### src/rtl/rtc_bus_pkg.sv
// Shared state encoding and default phase timings for the RTC bus engine.
package rtc_bus_pkg;
    localparam int ST_W = 4;

    typedef enum logic [ST_W-1:0] {
        IDLE = 4'd0,
        ASET = 4'd1,
        ASTB = 4'd2,
        AHLD = 4'd3,
        REC1 = 4'd4,
        DRD  = 4'd5,
        DWR  = 4'd6,
        DHLD = 4'd7,
        REC2 = 4'd8
    } state_t;

    localparam int T_ADS_DEF = 2;
    localparam int T_CS_DEF  = 6;
    localparam int T_AH_DEF  = 2;
    localparam int T_REC_DEF = 10;
    localparam int T_RD_DEF  = 8;
    localparam int T_WR_DEF  = 8;
    localparam int T_DH_DEF  = 2;
    localparam int CNT_W_DEF = 6;
endpackage

### src/rtl/rtc_phase_timer.sv
// Loadable down-counter; o_expired is high while the count sits at zero.
module rtc_phase_timer #(
    parameter int CNT_W = 6
) (
    input  logic             clk,
    input  logic             reset,
    input  logic             i_load,
    input  logic [CNT_W-1:0] i_load_val,
    output logic [CNT_W-1:0] o_cnt,
    output logic             o_expired
);
    logic [CNT_W-1:0] r_cnt;

    always_ff @(posedge clk) begin
        if (reset)
            r_cnt <= '0;
        else if (i_load)
            r_cnt <= i_load_val;
        else if (r_cnt != '0)
            r_cnt <= r_cnt - 1'b1;
    end

    assign o_cnt     = r_cnt;
    assign o_expired = (r_cnt == '0);
endmodule

### src/rtl/rtc_bus_engine.sv
// Multiplexed address/data RTC bus transaction engine with burst support.
// Outputs are decoded from the next state so every strobe is registered.
module rtc_bus_engine
    import rtc_bus_pkg::*;
#(
    parameter int DW        = 8,
    parameter int MAX_BEATS = 16,
    parameter int T_ADS     = T_ADS_DEF,
    parameter int T_CS      = T_CS_DEF,
    parameter int T_AH      = T_AH_DEF,
    parameter int T_REC     = T_REC_DEF,
    parameter int T_RD      = T_RD_DEF,
    parameter int T_WR      = T_WR_DEF,
    parameter int T_DH      = T_DH_DEF,
    parameter int CNT_W     = CNT_W_DEF,
    localparam int LW       = (MAX_BEATS > 1) ? $clog2(MAX_BEATS) : 1
) (
    input  logic          clk,
    input  logic          reset,
    input  logic          i_req,
    input  logic          i_rw,
    input  logic [DW-1:0] i_addr,
    input  logic [LW-1:0] i_len,
    output logic          o_ack,
    input  logic [DW-1:0] i_wdata,
    output logic          o_wdata_pop,
    output logic [DW-1:0] o_rdata,
    output logic          o_rdata_valid,
    output logic          o_busy,
    output logic          o_done,
    output logic          o_ad_n,
    output logic          o_cs_n,
    output logic          o_rd_n,
    output logic          o_wr_n,
    output logic [DW-1:0] o_bus_out,
    output logic          o_bus_oe,
    input  logic [DW-1:0] i_bus_in
);
    state_t          r_state;
    state_t          w_nxt_state;
    logic            r_rw;
    logic [DW-1:0]   r_addr;
    logic [DW-1:0]   w_nxt_addr;
    logic [LW-1:0]   r_len;
    logic [LW-1:0]   r_beat;
    logic [CNT_W-1:0] w_cnt;
    logic [CNT_W-1:0] w_load_val;
    logic            w_expired;
    logic            w_load;
    logic            w_last_nxt;
    logic            w_start;
    logic            w_last_beat;
    logic            w_rd_capture;

    assign w_start      = (r_state == IDLE) && i_req;
    assign w_last_beat  = (r_beat == r_len);
    assign w_rd_capture = (r_state == DRD) && w_expired;

    always_comb begin
        w_nxt_state = r_state;
        w_nxt_addr  = r_addr;
        case (r_state)
            IDLE: if (i_req) begin
                w_nxt_state = ASET;
                w_nxt_addr  = i_addr;
            end
            ASET: if (w_expired) w_nxt_state = ASTB;
            ASTB: if (w_expired) w_nxt_state = AHLD;
            AHLD: if (w_expired) w_nxt_state = REC1;
            REC1: if (w_expired) w_nxt_state = r_rw ? DRD : DWR;
            DRD:  if (w_expired) w_nxt_state = REC2;
            DWR:  if (w_expired) w_nxt_state = DHLD;
            DHLD: if (w_expired) w_nxt_state = REC2;
            REC2: if (w_expired) begin
                if (w_last_beat) begin
                    w_nxt_state = IDLE;
                end else begin
                    w_nxt_state = ASET;
                    w_nxt_addr  = r_addr + 1'b1;
                end
            end
            default: w_nxt_state = IDLE;
        endcase
    end

    always_comb begin
        w_load_val = '0;
        case (w_nxt_state)
            ASET:       w_load_val = CNT_W'(T_ADS - 1);
            ASTB:       w_load_val = CNT_W'(T_CS - 1);
            AHLD:       w_load_val = CNT_W'(T_AH - 1);
            REC1, REC2: w_load_val = CNT_W'(T_REC - 1);
            DRD:        w_load_val = CNT_W'(T_RD - 1);
            DWR:        w_load_val = CNT_W'(T_WR - 1);
            DHLD:       w_load_val = CNT_W'(T_DH - 1);
            default:    w_load_val = '0;
        endcase
    end

    assign w_load = (w_nxt_state != r_state);
    // True when the coming cycle is the final cycle of its phase.
    assign w_last_nxt = w_load ? (w_load_val == '0) : (w_cnt == CNT_W'(1));

    rtc_phase_timer #(.CNT_W(CNT_W)) u_timer (
        .clk        (clk),
        .reset      (reset),
        .i_load     (w_load),
        .i_load_val (w_load_val),
        .o_cnt      (w_cnt),
        .o_expired  (w_expired)
    );

    always_ff @(posedge clk) begin
        if (reset) begin
            r_state       <= IDLE;
            r_rw          <= 1'b0;
            r_addr        <= '0;
            r_len         <= '0;
            r_beat        <= '0;
            o_ack         <= 1'b0;
            o_wdata_pop   <= 1'b0;
            o_rdata       <= '0;
            o_rdata_valid <= 1'b0;
            o_busy        <= 1'b0;
            o_done        <= 1'b0;
            o_ad_n        <= 1'b1;
            o_cs_n        <= 1'b1;
            o_rd_n        <= 1'b1;
            o_wr_n        <= 1'b1;
            o_bus_out     <= '0;
            o_bus_oe      <= 1'b0;
        end else begin
            r_state       <= w_nxt_state;
            r_addr        <= w_nxt_addr;
            o_ack         <= w_start;
            o_busy        <= (w_nxt_state != IDLE);
            o_done        <= (r_state == REC2) && w_expired && w_last_beat;
            o_wdata_pop   <= (w_nxt_state == REC1) && w_last_nxt && !r_rw;
            o_rdata_valid <= w_rd_capture;
            if (w_rd_capture)
                o_rdata <= i_bus_in;

            if (w_start) begin
                r_rw   <= i_rw;
                r_len  <= i_len;
                r_beat <= '0;
            end else if ((r_state == REC2) && w_expired && !w_last_beat) begin
                r_beat <= r_beat + 1'b1;
            end

            if (w_nxt_state == ASET)
                o_bus_out <= w_nxt_addr;
            else if (o_wdata_pop)
                o_bus_out <= i_wdata;

            o_ad_n   <= 1'b1;
            o_cs_n   <= 1'b1;
            o_rd_n   <= 1'b1;
            o_wr_n   <= 1'b1;
            o_bus_oe <= 1'b0;
            case (w_nxt_state)
                ASET: begin o_ad_n <= 1'b0; o_bus_oe <= 1'b1; end
                ASTB: begin
                    o_ad_n   <= 1'b0;
                    o_cs_n   <= 1'b0;
                    o_wr_n   <= 1'b0;
                    o_bus_oe <= 1'b1;
                end
                AHLD: begin o_ad_n <= 1'b0; o_bus_oe <= 1'b1; end
                DRD:  begin o_cs_n <= 1'b0; o_rd_n <= 1'b0; end
                DWR:  begin o_cs_n <= 1'b0; o_wr_n <= 1'b0; o_bus_oe <= 1'b1; end
                DHLD: o_bus_oe <= 1'b1;
                default: ;
            endcase
        end
    end
endmodule

### config.mk
export PLATFORM = asap7
export DESIGN_NAME = rtc_bus_engine
export DESIGN_NICKNAME = d
export VERILOG_FILES = /design/src/rtl/rtc_bus_pkg.sv /design/src/rtl/rtc_phase_timer.sv /design/src/rtl/rtc_bus_engine.sv
export SDC_FILE = /design/constraint.sdc
export NUM_CORES = 1
export LEC_CHECK = 0
export BUFFER_PORTS_ARGS = -buffer_cell BUFx2_ASAP7_75t_R
export CORE_UTILIZATION = 56
export CORNER = BC
export DETAILED_ROUTE_END_ITERATION = 7
export GPL_TIMING_DRIVEN = 1
export PLACE_DENSITY_LB_ADDON = 0.15
export SLEW_MARGIN = 5
export SYNTH_ARGS = -nofsm -noshare
export SYNTH_HDL_FRONTEND = slang
export SYNTH_SLANG_ARGS = --single-unit
### constraint.sdc
# times in ps, capacitances in fF
create_clock -name clk -period 330 [get_ports clk]
set_clock_uncertainty 5 [all_clocks]
set_input_delay 49.5 -clock clk [delete_from_list [all_inputs] [get_ports clk]]
set_output_delay 49.5 -clock clk [all_outputs]
set_load 0.5 [all_outputs]
**After elaboration in Yosys (flattened, before gate mapping)**

Memory sizes are Yosys's and may differ from the RTL's.
Index checks and enable logic that the tools add are counted.
W data, S select, Z words.

- Eq/ne operators: 18
- Reductions and logical operators: 22
- Multiplexer cells: 25
- Add/subtract/negate cells: 3

Operators with widths:

| cell | count |
|---|---|
| $mux W8 | 5 |
| $eq A4 B3 Y1 const B | 8 |
| $mux W4 | 8 |
| $pmux W4 S8 | 1 |
| $eq A4 B2 Y1 const B | 4 |
| $pmux W8 S2 | 1 |
| $logic_not A6 Y1 | 2 |
| $mux W6 | 2 |
| $add A8 B1 Y8 const B | 1 |
| $eq A4 B1 Y1 const B | 2 |
| $logic_and A1 B1 Y1 | 7 |
| $mux W1 | 7 |
| $eq A6 B1 Y1 const B | 1 |
| $reduce_bool A6 Y1 | 1 |
| $reduce_or A2 Y1 | 3 |
| $reduce_or A3 Y1 | 2 |
| $sub A6 B1 Y6 const B | 1 |
| $reduce_or A5 Y1 | 1 |
| $add A4 B1 Y4 const B | 1 |
| $eq A4 B4 Y1 | 1 |
| $eq A4 B4 Y1 const B | 1 |
| $logic_not A4 Y1 | 1 |
| $ne A4 B4 Y1 | 1 |
| $reduce_bool A2 Y1 | 2 |
| other kinds (3) | 4 |

- Logic and storage cells: 87
- Bits in registers: 53
- Input port bits: 32
- Memory bits (read-only): 64
- Memories kept: 1

Memories:

| memory | depth | bits a word | rd ports | clocked after Yosys merged registers in | wr ports | RTL line | text |
|---|---|---|---|---|---|---|---|
| (no name shown) | 16 | 4 | 1 | 0 | 0 | rtc_bus_engine.sv:88 | `case (w_nxt_state)` |

**Longest topological paths before layout**

Gate-level depths: netlist (run 1).
An unclocked memory read counts as a cell.

- Depth after elaboration: 9
- Gate-level depth with buffers: 9

**By module**

A second synthesis (run 1) with hierarchy kept.

- Cell total of the unflattened synthesis: 359
- Area, all modules: 44.775 um2

Modules (own cells, without submodules):

| module | area an instance (um2) | times used | sequential area each (um2) | cells each |
|---|---|---|---|---|
| rtc_bus_engine | 39.381 | 1 | 13.705 | 314 |
| rtc_phase_timer | 5.395 | 1 | 1.750 | 45 |

**Worst setup path before layout (run 1)**

OpenSTA, ideal clock, no wires.

- Kind: register -> register
- Start: register u_timer.r_cnt[3], in the netlist u_timer.o_cnt[3]
- End: register r_beat[3]
- Required time: 310.0 ps
- Arrival time: 219.8 ps
- Stages on the path, launching flop included: 8
- Period minus slack after synthesis: 239.8 ps
- Setup slack: 90.2 ps
- Cell sequence: DFFHQNx1 AND5x2 AND2x4 NAND2x2 OR3x1 OR4x1 XOR2x2 AND2x2

- Longest elaborated chain between the ends: 3

Ends and longest elaborated chain:

| element | RTL line | text |
|---|---|---|
| from (decl) | rtc_phase_timer.sv:12 | `logic [CNT_W-1:0] r_cnt;` |
| from (signal assigned) | rtc_phase_timer.sv:18 | `r_cnt <= i_load_val;` |
| from (signal assigned) | rtc_phase_timer.sv:20 | `r_cnt <= r_cnt - 1'b1;` |
| $logic_not A6 Y1 | rtc_phase_timer.sv:24 | `assign o_expired = (r_cnt == '0);` |
| $logic_and A1 B1 Y1 (2 in series) | rtc_bus_engine.sv:147 | `end else if ((r_state == REC2) && w_expired && !w_last_beat) begin` |
| to (signal assigned) | rtc_bus_engine.sv:148 | `r_beat <= r_beat + 1'b1;` |
| to (decl) | rtc_bus_engine.sv:45 | `logic [LW-1:0] r_beat;` |

No other way between the ends.
A chain may end at the register's enable or synchronous reset.

**Worst setup path in the final report (run 1)**

- Start: register r_state[2]
- End: register o_bus_out[7]

- Longest elaborated chain between the ends: 5
- Elaborated cells between the ends (all ways): 23

Ends and longest elaborated chain:

| element | RTL line | text |
|---|---|---|
| from (decl) | rtc_bus_engine.sv:39 | `state_t r_state;` |
| from (signal assigned) | rtc_bus_engine.sv:133 | `r_state <= w_nxt_state;` |
| $eq A4 B3 Y1 | rtc_bus_engine.sv:62 | `case (r_state)` |
| $reduce_or A2 Y1 (no source line) | -- |  |
| $pmux W4 S8 | rtc_bus_engine.sv:62 |  |
| $eq A4 B1 Y1 | rtc_bus_engine.sv:151 | `if (w_nxt_state == ASET)` |
| $mux W8 / $reduce_bool A2 Y1 (equally long branches) | -- |  |
| to (signal assigned) | rtc_bus_engine.sv:152 | `o_bus_out <= w_nxt_addr;` |
| to (signal assigned) | rtc_bus_engine.sv:154 | `o_bus_out <= i_wdata;` |
| to (decl) | rtc_bus_engine.sv:35 | `output logic [DW-1:0] o_bus_out,` |

Parallel ways exist; a longest one is shown, timed or not.

==> results.md, run 1 <==
| Result | Reported |
|---|---|
| Avg Synthesized Cell Area | 0.1277 um2 |
| Post-synthesis share of cell area spent on and, or, nand and nor gates | 26.34% |
| Cells taking the most area after synthesis | DFFHQNx1_ASAP7_75t_R (38%), NAND2x1_ASAP7_75t_R (5.5%), OA211x2_ASAP7_75t_R (5.4%), INVx1_ASAP7_75t_R (5.0%), AO21x1_ASAP7_75t_R (4.3%) |
| Placement row count | 31 |
| GRT Util Overall | 8.095% |
| WL M4 | 79 um |
| Post_cts resized | 0 |
| Share of synthesized area occupied by flip-flops and latches | 37.58% |
| Setup WS post-layout | 59.72 ps |
| Final Wtd Congestion | 0.5723 |
| RSZ-0062 raised after global routing | false |
| Final Max Tran Viols | 0 |
| Core Footprint | 71.41 um2 |
| Post-synthesis xor/xnor area fraction | 4.715% |
| Share of the synthesized area in the top cell type | 37.58% |
| CTS tree | done |
| Effective utilization at floorplan | 57.59% |
| Minimum clock period | 270.3 ps |
| Root Buffer Master | BUFx2_ASAP7_75t_R |
| Longest Clk Path Bufs | 2 |
| Highest signal layer in the routed design | M5 |
| Routed M3 length | 342 um |
| DR pass1 iterations | 4 |
| Sum of routed wire segments on M2 | 286 um |
| Antenna-violating nets left | 0 |
| Slew at the pin with the worst max-slew slack | 107.5 ps |
| Number of DRC markers after the initial detailed-route iteration | 101 |
| Max-slew headroom | 66.41% |
| Postcts setup bufs | 0 |
| Post-synthesis register bit count | 53 |
| Floorplan die width | 10.57 um |
| Critical path data required time | 355 ps |
| Outcome | finished, final reports clean |
| Dominant combinational cell family by area after synthesis | simple AND/OR/NAND/NOR gates |
| Maximum clock frequency | 3700 MHz |
| Synth top cells by count | DFFHQNx1_ASAP7_75t_R (53), INVx1_ASAP7_75t_R (47), NAND2x1_ASAP7_75t_R (26) |
| Fin. Hold Viols | 0 |
| Count of synthesis-stage warnings from yosys | 1 |
| Adder-cell share of the synthesized area | 0% |
| Total Negative Setup Slacks | 0 ps |
| Clock transition at the registers of the reported paths | 38 ps |
| Synthesized instance count | 322 |
| Area growth from synthesis to layout | 14.36% |
| Vias in the first global route | 2697 |
| Number of distinct library cells after synthesis | 39 |
| Filler cell count | 409 |
| Ports | 58 |
| Insertion delay to the later sink of the worst-skew pair | 44 ps |
| Total detailed-routing wirelength | 732 um |
| Summed instance area of the synthesized netlist | 41.13 um2 |
| Top flip-flop cell by instance count after synthesis | DFFHQNx1_ASAP7_75t_R |
| Routed vias | 2953 |
| # clock sinks | 53 |
| Static power due to leakage | 0.02907 uW |
| Hpwl dp | 555.5 um |
| Total Nets Final | 401 |
| Kind of start point of the critical path | flip-flop |
| Yosys top cell by area | DFFHQNx1_ASAP7_75t_R |
| WL per Instance | 1.694 um |
| Vertical extent of the die | 10.57 um |
| Layout cell share with drive strength beyond 1 | 35.95% |
| Number of hold buffers added after cts | 0 |
| CP Class | flip-flop to flip-flop |
| Die outline area | 111.7 um2 |
| Share of async-settable or async-resettable flops after synthesis | 0% |
| Worst ir drop on vdd | 6.476 mV |
| CTS HTree Levels | 2 |
| Wire length of the first global-routing pass | 1183 um |
| Count of port buffers added during placement | 57 |
| Crit path capture type | flip-flop |
| Fraction of the mapped netlist area in compound gates | 22.72% |
| Max-cap violations | 0 |
| Total clock buffers created by CTS | 5 |
| Number of DRC violations after detailed routing | 0 |
| Largest net degree at the start of global routing | 20 |
| Vias per cell | 6.836 |
| Arrival time at the worst endpoint | 295 ps |
| Crit path max fanout | 10 |
| Fraction of the cycle the final worst path needs | 81.90% |
| Most frequently used cell type in the post-synthesis netlist | DFFHQNx1_ASAP7_75t_R |
| Count of endpoints failing setup in the final report | 0 |
| Synth Net Count | 354 |
| Worst setup timing slack at the placement stage | 71.50 ps |
| Gr ovfl total | 0 |
| Worst min-delay path category | primary input to flip-flop |
| N_diodes | 0 |
| PD cells | 24830 mW/mm2 |
[cell families after synthesis]
family | count (synthesis)
buffers and inverters | 66
AOI/OAI and AO/OA | 81
DFF | 53
xor gates and xnor gates | 12
and+or+nand+nor | 110
[per-stage QoR]
step / power, uW / std cells / utilization, % / hold WS [ps] / instance area [um2]
6_report: 1168 / 432 / 65.86 / 17.63 / 47.04
5_1_grt: 1208 / 432 / 65.86 / 15.01 / 47.04
4_1_cts: 1170 / 432 / 65.86 / 16.94 / 47.04
3_5_place_dp: 993.4 / 424 / 64.09 / 37.49 / 45.77
3_3_place_gp: 989.7 / 424 / 64.09 / 37.08 / 45.77
2_1_floorplan: 934.7 / 322 / - / 35.75 / 41.13
[where the power goes]
part	internal [uW]	switching, uW	total, uW	leakage [uW]
sequential	335	50.0	385	0.00851
combinational	280	320	600	0.0194
clock	103	79.4	182	0.00113
[worst paths after layout]
check        slack, ps          endpoint              from  cells past startpoint
max                 60      o_bus_out[7]        r_state[2]                      6
min                 18        o_rdata[4]       i_bus_in[4]                      2
max reg2reg         60      o_bus_out[7]        r_state[2]                      6
min reg2reg         39  u_timer.o_cnt[5]  u_timer.o_cnt[5]                      2
[critical path: stages (launching register included)]
cell and delay, ps:
DFFHQNx1_ASAP7_75t_R 62, NAND3x1_ASAP7_75t_R 43, NOR2x2_ASAP7_75t_R 29, AO221x2_ASAP7_75t_R 41, OR3x2_ASAP7_75t_R 33, OA211x2_ASAP7_75t_R 30
AOI211x1_ASAP7_75t_R 11
[sequential cells by signal, summed over array words and instances, names as in the netlist]
name and count:
o_ack 1, o_ad_n 1, o_bus_oe 1, o_bus_out 8, o_busy 1, o_cs_n 1
o_done 1, o_rd_n 1, o_rdata 8, o_rdata_valid 1, o_wdata_pop 1, o_wr_n 1
r_addr 8, r_beat 4, r_len 4, r_rw 1, r_state 4, u_timer.o_cnt 6
[layout make-up]
cell class | instances | area (um2) | share of cell area [%]
Timing Repair Buffer | 59 | 4.330 | 9.206
Tap cell | 62 | 1.808 | 3.844
Multi-Input combinational cell | 203 | 22.12 | 47.02
Sequential cell | 53 | 15.45 | 32.86
Inverter | 47 | 2.056 | 4.371
Clock buffer | 8 | 1.268 | 2.697
[routing by layer]
layer / up-vias / global-route usage (%)
M7: - / 0
M6: 0 / 0
M5: 0 / 2.356
M4: 33 / 2.519
M3: 189 / 15.59
M2: 1533 / 18.94
M1: 1198 / -
[placed cells by master (no fill, tap or decap), types with 3 or more instances in the layout]
cell type,n
AOI211x1_ASAP7_75t_R,5
OR5x1_ASAP7_75t_R,3
AND2x2_ASAP7_75t_R,15
OR2x2_ASAP7_75t_R,3
AOI21x1_ASAP7_75t_R,3
NOR2x1_ASAP7_75t_R,12
OR3x1_ASAP7_75t_R,13
NAND2x1_ASAP7_75t_R,26
XNOR2x2_ASAP7_75t_R,5
OA211x2_ASAP7_75t_R,19
OR4x1_ASAP7_75t_R,8
INVx1_ASAP7_75t_R,47
BUFx2_ASAP7_75t_R,62
AND4x1_ASAP7_75t_R,4
AO21x1_ASAP7_75t_R,20
OA21x2_ASAP7_75t_R,8
DFFHQNx1_ASAP7_75t_R,53
AND3x1_ASAP7_75t_R,15
XOR2x2_ASAP7_75t_R,6
OAI21x1_ASAP7_75t_R,9
AO32x1_ASAP7_75t_R,11
Power figures use the tool's default switching activity.
==> inputs of run 2 (changes only) <==
==> constraint.sdc (replaced) <==
# times in ps, capacitances in fF
create_clock -name clk -period 270 [get_ports clk]
set_clock_uncertainty 5 [all_clocks]
set_input_delay 40.5 -clock clk [delete_from_list [all_inputs] [get_ports clk]]
set_output_delay 40.5 -clock clk [all_outputs]
set_load 0.5 [all_outputs]
==> run 2 against run 1 <==
Flip-flop and latch count unchanged. Cell area rose by 0.34%. Die area unchanged. Global-route usage grew 0.26 points. Power increased by 20%. Sequential power is 22% higher. Utilization grew 0.22 points. Largest cell class unchanged.
==> results.md, run 2 (synthesis gave the netlist of run 1 again) <==
| Result | Reported |
|---|---|
| Outcome | finished, final reports clean |
| DR pass1 iterations | 4 |
| Arrival time at the worst endpoint | 284 ps |
| Count of endpoints failing setup in the final report | 0 |
| WP buf/inv | 0 |
| Worst setup timing slack at the placement stage | 20.77 ps |
| Worst ir drop on vdd | 8.778 mV |
| Vertical extent of the die | 10.57 um |
| Effective utilization at floorplan | 57.59% |
| Slew at the pin with the worst max-slew slack | 74.95 ps |
| Clock transition at the registers of the reported paths | 36 ps |
| RSZ-0062 raised after global routing | false |
| Final Max Tran Viols | 0 |
| Top flop regs | o_bus_out (8), o_rdata (8), r_addr (8) |
| Die outline area | 111.7 um2 |
| Number of hold buffers added after cts | 0 |
| WL M4 | 68 um |
| Area growth from synthesis to layout | 14.75% |
| Most frequent cells in the layout | BUFx2_ASAP7_75t_R (62), DFFHQNx1_ASAP7_75t_R (53), INVx1_ASAP7_75t_R (47) |
| Setup WS post-layout | 10.81 ps |
| Fin. Hold Viols | 0 |
| Endpoint of the worst register-to-register path | o_bus_out[1] |
| Root Buffer Master | BUFx2_ASAP7_75t_R |
| Insertion delay to the later sink of the worst-skew pair | 44 ps |
| Vias per cell | 6.739 |
| CP Class | flip-flop to flip-flop |
| Number of DRC markers after the initial detailed-route iteration | 91 |
| Worst hold start | i_bus_in[1] |
| Fraction of the cycle the final worst path needs | 96.00% |
| CTS tree | done |
| Routed vias | 2945 |
| Antenna-violating nets left | 0 |
| Final-layout worst hold slack | 8.770 ps |
| CTS HTree Levels | 2 |
| Critical path data required time | 295 ps |
| Kind of cell with the highest combined delay on the critical path | simple AND/OR/NAND/NOR gates |
| Post_cts resized | 0 |
| Crit path max fanout | 10 |
| Largest stage delay on the critical path | 53 ps |
| Core Footprint | 71.41 um2 |
| Routed M3 length | 345 um |
| Maximum clock frequency | 3858 MHz |
| Hold path cells | 2 |
| Kind of start point of the critical path | flip-flop |
| Sum of routed wire segments on M2 | 287 um |
| Hpwl dp | 560.1 um |
| Largest net degree at the start of global routing | 21 |
| PD cells | 29570 mW/mm2 |
| Vias in the first global route | 2802 |
| N_diodes | 0 |
| Count of port buffers added during placement | 57 |
| # clock sinks | 53 |
| Most frequent standard cell in the layout excluding fill and tap cells | BUFx2_ASAP7_75t_R |
| Worst hold path endpoint | o_rdata[1] |
| Worst-path cell with the longest stage delay | DFFHQNx1_ASAP7_75t_R |
| Total clock buffers created by CTS | 5 |
| Static power due to leakage | 0.02938 uW |
| Beginning of the worst register-to-register path | u_timer.o_cnt[3] |
| Sequence of cells on the critical path | AND5x2, AND2x4, AND3x4, NOR3x2, OR3x2, OA211x2, AOI211x1 |
| Postcts setup bufs | 0 |
| Minimum clock period | 259.2 ps |
| Placement row count | 31 |
| Ports | 58 |
| Cell depth of the worst flop-to-flop path | 7 |
| WL per Instance | 1.673 um |
| GRT Util Overall | 8.357% |
| Longest Clk Path Bufs | 2 |
| Crit path capture type | flip-flop |
| Floorplan die width | 10.57 um |
| Worst-case register-to-register setup slack | 11 ps |
| Max-slew headroom | 76.58% |
| Max-cap violations | 0 |
| Gr ovfl total | 0 |
| Total Nets Final | 406 |
| Number of DRC violations after detailed routing | 0 |
| Total detailed-routing wirelength | 731 um |
| Final Wtd Congestion | 0.5693 |
| Wire length of the first global-routing pass | 1227 um |
| Worst min-delay path category | primary input to flip-flop |
| Layout cell share with drive strength beyond 1 | 36.80% |
| Total Negative Setup Slacks | 0 ps |
run 2: cell types whose count changed in the layout (fill, tap and decap cells not counted):
cell,before,now
BUFx12_ASAP7_75t_R,2,0
BUFx3_ASAP7_75t_R,2,7
INVx3_ASAP7_75t_R,0,1
BUFx4f_ASAP7_75t_R,0,1
run 2: final cells by class:
| cell class | count | area (um2) |
|---|---|---|
| fill | 410 | 24.22 |
| multi-input combinational | 203 | 22.12 |
| sequential | 53 | 15.45 |
| timing repair buffer | 64 | 4.768 |
| inverter | 47 | 2.056 |
| tap | 62 | 1.808 |
| clock buffer | 7 | 0.9185 |
| clock inverter | 1 | 0.07290 |
run 2: per-layer routing:
metal  vias to the layer above  global-route usage [%]  part of all wire, %
M1                        1209                       -                    -
M2                        1546                   18.76                   39
M3                         157                   16.48                   47
M4                          33                   2.921                  9.3
M5                           0                   2.508                  4.0
M6                           0                       0                    0
M7                           -                       0                    0
run 2: how the worst max path moves through the flow:
stage / start / endpoint / slack (ps) / cells past startpoint
floorplan: u_timer.o_cnt[3] / r_beat[3] / 30 / 7
global placement: u_timer.o_cnt[3] / r_beat[3] / 24 / 7
detailed placement: u_timer.o_cnt[3] / r_beat[3] / 21 / 7
CTS: u_timer.o_cnt[3] / o_bus_out[2] / 12 / 7
global route: u_timer.o_cnt[3] / o_bus_out[1] / 5 / 7
finish: u_timer.o_cnt[3] / o_bus_out[1] / 11 / 7
run 2: where the power goes:
group | internal [uW] | switching (uW) | leakage [uW]
Sequential | 410 | 59.1 | 0.00851
Combinational | 350 | 394 | 0.0201
Clock | 86.0 | 96.2 | 0.000810
run 2: stage by stage:
| step | total power (uW) | instances | util, % | area [um2] |
|---|---|---|---|---|
| 4_1_cts | 1397 | 437 | 66.09 | 47.20 |
| 3_3_place_gp | 1218 | 429 | 64.70 | 46.20 |
| 2_1_floorplan | 1142 | 322 | - | 41.13 |
| 3_5_place_dp | 1223 | 429 | 64.70 | 46.20 |
| 6_report | 1396 | 437 | 66.09 | 47.20 |
| 5_1_grt | 1445 | 437 | 66.09 | 47.20 |
==> inputs of run 3 (changes only) <==
--- a/config.mk
+++ b/config.mk
@@ -6,7 +6,7 @@
 export NUM_CORES = 1
 export LEC_CHECK = 0
 export BUFFER_PORTS_ARGS = -buffer_cell BUFx2_ASAP7_75t_R
-export CORE_UTILIZATION = 56
+export CORE_UTILIZATION = 43
 export CORNER = BC
 export DETAILED_ROUTE_END_ITERATION = 7
 export GPL_TIMING_DRIVEN = 1
==> run 3 against run 2 <==
Register-to-register slack worse by 2 ps. Power down 2.3%. First-iteration DRC count down 25%. Critical endpoint is now o_bus_out[2]. Largest power group unchanged.
==> results.md, run 3 (synthesis gave the netlist of run 1 again) <==
| Result | Reported |
|---|---|
| Vias per cell | 6.484 |
| Setup WS post-layout | 8.961 ps |
| Arrival time at the worst endpoint | 288 ps |
| Largest net degree at the start of global routing | 22 |
| Most frequent cells in the layout | BUFx2_ASAP7_75t_R (62), DFFHQNx1_ASAP7_75t_R (53), INVx1_ASAP7_75t_R (47) |
| Total Nets Final | 407 |
| Worst min-delay path category | primary input to flip-flop |
| Critical path data required time | 297 ps |
| Ports | 58 |
| # placed instances | 438 |
| Longest Clk Path Bufs | 2 |
| Antenna-violating nets left | 0 |
| Kind of cell with the highest combined delay on the critical path | simple AND/OR/NAND/NOR gates |
| Largest stage delay on the critical path | 55 ps |
| Total clock buffers created by CTS | 5 |
| Launch point of the worst path | u_timer.o_cnt[3] |
| Max-slew headroom | 76.93% |
| Outcome | finished, final reports clean |
| Worst setup timing slack at the placement stage | 20.26 ps |
| Static power due to leakage | 0.02921 uW |
| N_diodes | 0 |
| Worst-case register-to-register setup slack | 9 ps |
| Insertion delay to the later sink of the worst-skew pair | 46 ps |
| # clock sinks | 53 |
| PD cells | 28620 mW/mm2 |
| Most frequent standard cell in the layout excluding fill and tap cells | BUFx2_ASAP7_75t_R |
| CTS HTree Levels | 2 |
| Area growth from synthesis to layout | 15.88% |
| Sequence of cells on the critical path | AND5x2, AND2x4, AND3x4, NOR3x2, OR3x2, OA211x2, AOI211x1 |
| Total Negative Setup Slacks | 0 ps |
| Postcts setup bufs | 0 |
| Number of DRC violations after detailed routing | 0 |
| Post_cts resized | 0 |
| Crit path max fanout | 10 |
| Fin. Hold Viols | 0 |
| WL per Instance | 1.740 um |
| DR pass1 iterations | 2 |
| Worst ir drop on vdd | 7.212 mV |
| Cell depth of the worst flop-to-flop path | 7 |
| Dpl cell area | 46.52 um2 |
| Max-cap violations | 0 |
| Core Footprint | 91.85 um2 |
| Effective utilization at floorplan | 44.78% |
| Fraction of the cycle the final worst path needs | 96.68% |
| Slew at the pin with the worst max-slew slack | 73.84 ps |
| Minimum clock period | 261.0 ps |
| Placement row count | 35 |
| GRT Util Overall | 6.828% |
| Kind of start point of the critical path | flip-flop |
| Final Max Tran Viols | 0 |
| Total detailed-routing wirelength | 776 um |
| Maximum clock frequency | 3831 MHz |
| Vertical extent of the die | 11.78 um |
| Number of DRC markers after the initial detailed-route iteration | 68 |
| Worst-path cell with the longest stage delay | DFFHQNx1_ASAP7_75t_R |
| Root Buffer Master | BUFx2_ASAP7_75t_R |
| Post-Layout Inst Area | 47.66 um2 |
| Vias in the first global route | 2790 |
| Count of endpoints failing setup in the final report | 0 |
| Endpoint of the worst register-to-register path | o_bus_out[2] |
| Number of hold buffers added after cts | 0 |
| Floorplan die width | 11.78 um |
| WP buf/inv | 0 |
| Hold path cells | 2 |
| RSZ-0062 raised after global routing | false |
| Top flop regs | o_bus_out (8), o_rdata (8), r_addr (8) |
| Final Wtd Congestion | 0.5614 |
| Gr ovfl total | 0 |
| Core Util, Final | 51.89% |
| CTS tree | done |
| Layout cell share with drive strength beyond 1 | 36.97% |
| CP Class | flip-flop to flip-flop |
| Hpwl dp | 590.3 um |
| Crit path capture type | flip-flop |
| Beginning of the worst register-to-register path | u_timer.o_cnt[3] |
| Clock transition at the registers of the reported paths | 43 ps |
| Die outline area | 138.8 um2 |
| Non-filler instance count after layout | 446 |
| Worst hold start | i_rw |
| Routed vias | 2892 |
| Count of port buffers added during placement | 57 |
| Worst hold path endpoint | r_rw |
| Wire length of the first global-routing pass | 1249 um |
==> run 3: cell count changes in the layout (fill, tap and decap cells not counted), sizes merged <==
| cell | previous run | this run |
|---|---|---|
| BUF | 71 | 70 |
| CKINVDC | 0 | 2 |
==> run 3: power by group <==
group	internal, uW	total, uW	switching (uW)	leakage [uW]
combinational	348	740	392	0.0202
clock	39.1	152	113	0.000509
sequential	410	472	61.5	0.00851
total	797	1360	567	0.0292
==> run 3: stage by stage <==
| step | total power [uW] | hold WS (ps) |
|---|---|---|
| floorplan | 1142 | 35.75 |
| global placement | 1220 | 37.59 |
| detailed placement | 1224 | 37.72 |
| CTS | 1372 | 4.495 |
| global route | 1415 | 2.731 |
| finish | 1364 | 5.309 |
==> run 3: routing by layer <==
layer	up-vias	track usage [%]	part of all wire, %	wire (um)
M1	1210	-	-	-
M2	1535	16.09	43	332
M3	116	13.10	45	352
M4	31	2.455	8.4	65
M5	0	1.694	3.4	26
M6	0	0	0	0
M7	-	0	0	0
==> run 3: worst max path at each step <==
stage,cells past startpoint,to,slack (ps)
after CTS,7,o_bus_out[2],10
after detailed placement,7,r_beat[3],20
final,7,o_bus_out[2],9
after global placement,7,r_beat[3],24
after global routing,7,o_bus_out[0],4
after floorplan,7,r_beat[3],30
==> run 3: layout make-up <==
class | instances | area, um2
Sequential cell | 53 | 15.45
Clock buffer | 5 | 0.3645
Timing Repair Buffer | 65 | 4.855
Clock inverter | 3 | 0.7727
Tap cell | 70 | 2.041
Multi-Input combinational cell | 203 | 22.12
Inverter | 47 | 2.056
Fill cell | 516 | 44.19
